**src/rtl/mem_bus_arbiter_pkg.sv**
```systemverilog
// Shared memory-bus types: access sizes and the bus arbiter state encoding.
package mem_bus_arbiter_pkg;

    // MSIZE4 encodes as zero so a cleared request field reads as a full word.
    typedef enum logic [1:0] {
        MSIZE4 = 2'd0,
        MSIZE1 = 2'd1,
        MSIZE2 = 2'd2
    } msize_t;

    typedef enum logic [1:0] {
        IDLE   = 2'd0,
        BUSY_I = 2'd1,
        BUSY_D = 2'd2
    } arb_state_t;

    localparam int unsigned StarveCntW = 3;

endpackage

```
**src/rtl/mem_bus_arbiter.sv**
```systemverilog
// Single-beat memory bus arbiter between fetch (I) and memory stage (D) requesters.
// Data side has priority; a starvation counter guarantees fetch progress.
module mem_bus_arbiter
    import mem_bus_arbiter_pkg::*;
#(
    parameter int unsigned STARVE_LIMIT = 4
) (
    input  logic        clk,
    input  logic        resetn,
    input  logic        ireq_valid,
    input  logic [31:0] ireq_addr,
    output logic        iresp_ok,
    output logic [31:0] iresp_data,
    input  logic        dreq_valid,
    input  logic [31:0] dreq_addr,
    input  logic [3:0]  dreq_strobe,
    input  msize_t      dreq_size,
    input  logic [31:0] dreq_wdata,
    output logic        dresp_ok,
    output logic [31:0] dresp_data,
    output logic        creq_valid,
    output logic [31:0] creq_addr,
    output logic [3:0]  creq_strobe,
    output msize_t      creq_size,
    output logic [31:0] creq_wdata,
    input  logic        cresp_ok,
    input  logic [31:0] cresp_data
);

    localparam logic [StarveCntW-1:0] Limit = StarveCntW'(STARVE_LIMIT);

    arb_state_t            state;
    logic [StarveCntW-1:0] starve_cnt;
    logic                  aborted;
    logic                  grant_i;
    logic                  grant_d;
    logic                  owner_valid;

    always_comb begin
        grant_i = 1'b0;
        grant_d = 1'b0;
        if (state == IDLE) begin
            if (ireq_valid && (starve_cnt == Limit)) begin
                grant_i = 1'b1;
            end else if (dreq_valid) begin
                grant_d = 1'b1;
            end else if (ireq_valid) begin
                grant_i = 1'b1;
            end
        end
    end

    assign owner_valid = (state == BUSY_I) ? ireq_valid : dreq_valid;

    always_ff @(posedge clk) begin
        if (!resetn) begin
            state       <= IDLE;
            starve_cnt  <= '0;
            aborted     <= 1'b0;
            creq_valid  <= 1'b0;
            creq_addr   <= '0;
            creq_strobe <= '0;
            creq_size   <= MSIZE4;
            creq_wdata  <= '0;
        end else begin
            unique case (state)
                IDLE: begin
                    aborted <= 1'b0;
                    if (!ireq_valid || grant_i) begin
                        starve_cnt <= '0;
                    end else if (grant_d && (starve_cnt != Limit)) begin
                        starve_cnt <= starve_cnt + 1'b1;
                    end
                    if (grant_i) begin
                        state       <= BUSY_I;
                        creq_valid  <= 1'b1;
                        creq_addr   <= ireq_addr;
                        creq_strobe <= '0;
                        creq_size   <= MSIZE4;
                        creq_wdata  <= '0;
                    end else if (grant_d) begin
                        state       <= BUSY_D;
                        creq_valid  <= 1'b1;
                        creq_addr   <= dreq_addr;
                        creq_strobe <= dreq_strobe;
                        creq_size   <= dreq_size;
                        creq_wdata  <= dreq_wdata;
                    end
                end
                BUSY_I, BUSY_D: begin
                    if (cresp_ok) begin
                        state       <= IDLE;
                        aborted     <= 1'b0;
                        creq_valid  <= 1'b0;
                        creq_addr   <= '0;
                        creq_strobe <= '0;
                        creq_size   <= MSIZE4;
                        creq_wdata  <= '0;
                    end else if (!owner_valid) begin
                        // Owner withdrew: let the bus finish but drop its response.
                        aborted <= 1'b1;
                    end
                end
                default: state <= IDLE;
            endcase
        end
    end

    always_comb begin
        iresp_ok   = resetn && cresp_ok && (state == BUSY_I) && !aborted;
        dresp_ok   = resetn && cresp_ok && (state == BUSY_D) && !aborted;
        iresp_data = iresp_ok ? cresp_data : '0;
        dresp_data = dresp_ok ? cresp_data : '0;
    end

endmodule

```
**config.mk**
```make
export PLATFORM = ihp-sg13g2
export DESIGN_NAME = mem_bus_arbiter
export DESIGN_NICKNAME = d
export VERILOG_FILES = /design/src/rtl/mem_bus_arbiter_pkg.sv /design/src/rtl/mem_bus_arbiter.sv
export SDC_FILE = /design/constraint.sdc
export NUM_CORES = 1
export LEC_CHECK = 0
export BUFFER_PORTS_ARGS = -buffer_cell sg13g2_buf_2
export CAP_MARGIN = 40
export CELL_PAD_IN_SITES_DETAIL_PLACEMENT = 1
export CELL_PAD_IN_SITES_GLOBAL_PLACEMENT = 2
export CORE_ASPECT_RATIO = 1.5
export CORE_MARGIN = 30
export CORE_UTILIZATION = 28
export CTS_CLUSTER_SIZE = 5
export DETAILED_ROUTE_END_ITERATION = 10
export HOLD_SLACK_MARGIN = 0.1
export PLACE_DENSITY = 0.9
export SKIP_LAST_GASP = 1
export SYNTH_ARGS = -nofsm -noshare
export SYNTH_HDL_FRONTEND = slang
export SYNTH_SLANG_ARGS = --single-unit
```
**constraint.sdc**
```tcl
create_clock -name clk -period 2.81 [get_ports clk]
set_clock_uncertainty 0.1 [all_clocks]
set_input_delay 0.562 -clock clk [delete_from_list [all_inputs] [get_ports clk]]
set_output_delay 0.562 -clock clk [all_outputs]
set_load 0.1 [all_outputs]
```
# Yosys cells after proc, flatten, opt, wreduce, memory -nomap -nowiden
# Index checks and enable logic that the tools add are counted.
[op_classes]
addsub = 1
n_eq_ne = 7
mux = 37
n_reduce_logical = 18
[op_table]
columns = ["op", "count"]
rows = [
  ["32-bit 2-to-1 mux", 7],
  ["32-bit case mux with 2 select lines", 2],
  ["1-bit 2-to-1 mux", 13],
  ["4-bit 2-to-1 mux", 3],
  ["2-bit 2-to-1 mux", 5],
  ["3-bit inequality test, second input constant", 3],
  ["2-bit case mux with 2 select lines", 2],
  ["4-bit case mux with 2 select lines", 1],
  ["1-bit logical AND", 7],
  ["3-bit 2-to-1 mux", 2],
  ["2-bit AND reduction", 3],
  ["1-bit case mux with 2 select lines", 2],
  ["2-bit nonzero test", 2],
  ["3-bit by 1-bit adder with 3-bit output, second input constant", 1],
  ["3-bit == test, second input constant", 1],
  ["3-bit AND reduction", 1],
  ["2-bit by 1-bit == test with 1-bit output, second input constant", 1],
  ["2-bit == test, second input constant", 1],
  ["1-bit logical NOT", 2],
  ["2-bit logical NOT", 1],
  ["2-bit inequality test, second input constant", 1],
  ["2-bit OR reduction", 1],
  ["1-bit logical OR", 1],
]
[word_totals]
regBits = 77
inputBits = 139
out_inout_bits = 137

# Longest topological paths before layout
[depth]
ltp_word = 7
ltp_mapped = 9
depth_no_buf = 5

# Least setup slack after synthesis
# No wires, ideal clock.
[synth_timing]
path_type = "in2out"
startpoint = "input port resetn"
endpoint = "output port dresp_data[22]"
arrival_time_ns = 1.755
required_ns = 2.148
slack_ns = 0.393
cell_stages = 4
path_cell_list = "inv_1 > nor4_2 > buf_1 > and2_1"
[synth_between]
elab_chain_len = 4
[synth_rtl]
columns = ["item", "line_no", "source"]
rows = [
  ["from (decl)", "mem_bus_arbiter.sv:9", "input logic resetn,"],
  ["1-bit logical AND (3 in a row)", "mem_bus_arbiter.sv:111", "dresp_ok = resetn && cresp_ok && (state == BUSY_D) && !aborted;"],
  ["net dresp_ok", "mem_bus_arbiter.sv:19", "output logic dresp_ok,"],
  ["32-bit 2-to-1 mux", "mem_bus_arbiter.sv:113", "dresp_data = dresp_ok ? cresp_data : '0;"],
  ["to (decl)", "mem_bus_arbiter.sv:20", "output logic [31:0] dresp_data,"],
]
# The timed path passes the listed nets, and every way through them passes these cells.

# Final worst setup path
[layout_timing]
startpoint = "register state[1]"
endpoint = "output port dresp_data[3]"
[layout_between]
elab_chain_len = 4
[layout_rtl]
columns = ["item", "line_no", "source"]
rows = [
  ["from (decl)", "mem_bus_arbiter.sv:32", "arb_state_t state;"],
  ["from (signal assigned)", "mem_bus_arbiter.sv:57", "state <= IDLE;"],
  ["from (signal assigned)", "mem_bus_arbiter.sv:75", "state <= BUSY_I;"],
  ["from (signal assigned)", "mem_bus_arbiter.sv:82", "state <= BUSY_D;"],
  ["2-bit == test", "mem_bus_arbiter.sv:111", ""],
  ["1-bit logical AND (2 in a row)", "mem_bus_arbiter.sv:111", ""],
  ["32-bit 2-to-1 mux", "mem_bus_arbiter.sv:113", ""],
]
# No other way between the ends.

==> out/results.ini <==
[yosys]
netlist_area_sq_um=7260
seq_area_frac_synth_pct=52.0
avgSynthCellArea_sq_um=16.0
synth_ff_type=dfrbpq_1
synth_cells=455
synth-seq-cells=77
yosys.cell_types.count=22
synth_warnings=1

[floorplanning]
io_pins=276
die_y_um=257
die_w_um=191
coreArea_sq_um=25800
taps=0
rows=52
initial_core_util_pct=28.2
die-area_sq_um=49200

[finish]
drive_above_1_share_pct=35.5
diodes=0
final_cell_mix=buf_2 (277), and2_1 (98), dfrbpq_1 (77), tiehi (77), a22oi_1 (56)
final_common_cell=buf_2
final_nets=982
fillCellCount=1906
synthToLayoutAreaGrowth_pct=53.2

[global_routing]
grt_pass1_wl_mm=38.1
grt_use_metal2_pct=17.8
use_metal3_pct=12.0
grt.overflow.total=0
grtUsageTotal_pct=7.28
top_usage_layer=Metal2
antenna_found_initial=0
use_metal4_pct=0
grt_max_degree=17
grt_pass1_vias=4657

[outcome]
violations=max-fanout violations
status=finished with violations

[cts]
cts_buffers=17
insertion_delay_ns=0.30
ctsLongestPathBuffers=2
cts_tree=done
clock_sink_count=77
cts_max_level=4
post_cts_resize_count=0
clkTransAtPathRegs_ns=0.03
cts_root_buffer=buf_8
ctsHoldBuffers=0
cts_setup_buffers=0

[power_and_ir_drop]
p_leak_nw=904
p_per_area_nw_per_um2=312
irDropWorstVdd_v=0.00290

[critical_path]
crit_fanout=8
crit_arrival_ns=1.67
r2r-start=state[1]
setup.worst_path.end_class=output pin
cp.required_ns=2.15
critPathLaunchType=flip-flop
crit_type=reg2out
crit_path_start=state[1]

[sta]
grt_setup_unrepaired=no
drv_fanout=1
setup_violations=0
hold_viol_final=0
tns_ns=0
slew_viol_final=0
fin_ws_ns=0.475
worstMarginPinSlew_ns=0.403
slew_headroom_pct=83.9
fmax_mhz=428
period_needed_ns=2.34
fin_crit_sh_pct=83.1

[placement]
pre_cts_slack_ns=0.516
io_buffers=275
place.gp.congestion=0.634
dp.final_hpwl_mm=24.1

[detailed_routing]
drc=0
drt-pass1-iter-count=4
wire_per_inst_um=32.8
via_per_inst=5.22
vias=4408
routed_wl_mm=27.7
antenna_left=0
first_iter_violations=188

[worst_hold_path]
holdCritPathClass=reg2reg
min_from=creq_addr[12]

[job]
max_cap_violations=0

==> through the flow <==
stage / utilization (%) / total power, mW / area, sq um / cells / hold slack [ns]
final: 43.2 / 3.47 / 11100 / 844 / 0.186
after floorplan: - / 2.06 / 7810 / 531 / 0.203
after global routing: 43.2 / 3.60 / 11100 / 844 / 0.207
after detailed placement: 40.2 / 2.25 / 10400 / 824 / 0.180
after global placement: 40.2 / 2.25 / 10400 / 824 / 0.177
after CTS: 43.2 / 3.51 / 11100 / 844 / 0.189
==> synth_stat cells (2+ instances only) <==
master | n | area (sq um)
nor2_2 | 2 | 21.8
a22oi_1 | 56 | 608
and2_1 | 98 | 889
nand2b_1 | 3 | 27.2
nor2_1 | 45 | 327
buf_8 | 5 | 118
inv_1 | 6 | 32.7
o21ai_1 | 52 | 472
nand3_1 | 15 | 136
buf_2 | 14 | 127
nor4_2 | 2 | 43.5
nor3_1 | 4 | 36.3
a21oi_1 | 40 | 363
buf_1 | 21 | 152
dfrbpq_1 | 77 | 3770
nand2_1 | 9 | 65.3
==> report_power, final <==
group | total, mW | internal, mW | switching [mW]
registers | 1.60 | 1.57 | 0.0238
clock network | 1.23 | 0.854 | 0.374
logic | 0.639 | 0.167 | 0.472
total | 3.47 | 2.60 | 0.870
==> cell families after synthesis <==
| group | Yosys count | share of synthesized area, % |
|---|---|---|
| buf+inv | 47 | 6.13 |
| simple gates | 181 | 21.7 |
| xor+xnor | 1 | 0.200 |
| other cells | 1 | 0.100 |
| compound gates | 148 | 19.9 |
| flops | 77 | 52.0 |
==> worst max-delay path: stages (launching register included) <==
cell      delay, ns
dfrbpq_1       0.19
buf_1          0.17
inv_1          0.14
nor4_2         0.32
buf_1          0.21
and2_1         0.12
buf_2          0.22
==> layer usage <==
layer	part of all wire [%]	wire length, um
Metal2	52	14400
Metal4	1.1	300
Metal3	47	13000
Metal5	0	0
==> final cells by class <==
class	instances	area, sq um	share of cell area (%)
clock buffer	17	749	6.74
tie	77	559	5.02
clock inverter	3	16.3	0.147
sequential	77	3770	33.9
inverter	6	32.7	0.294
multi-input combinational	330	3040	27.3
timing repair buffer	334	2960	26.6
==> worst paths after layout <==
path / to / slack (ns) / cells after the start
worst max-delay path: dresp_data[3] / 0.47 / 6
worst min-delay path: creq_addr[12] / 0.19 / 2
worst max register to register: creq_strobe[3] / 1.06 / 8
worst min register to register: creq_addr[12] / 0.19 / 2
==> sequential cells by signal (all words and copies together) (netlist names) <==
signal,cells
state,2
starve_cnt,3
creq_size,2
creq_wdata,32
creq_addr,32
creq_valid,1
creq_strobe,4
aborted,1
Power figures use the tool's default switching activity.
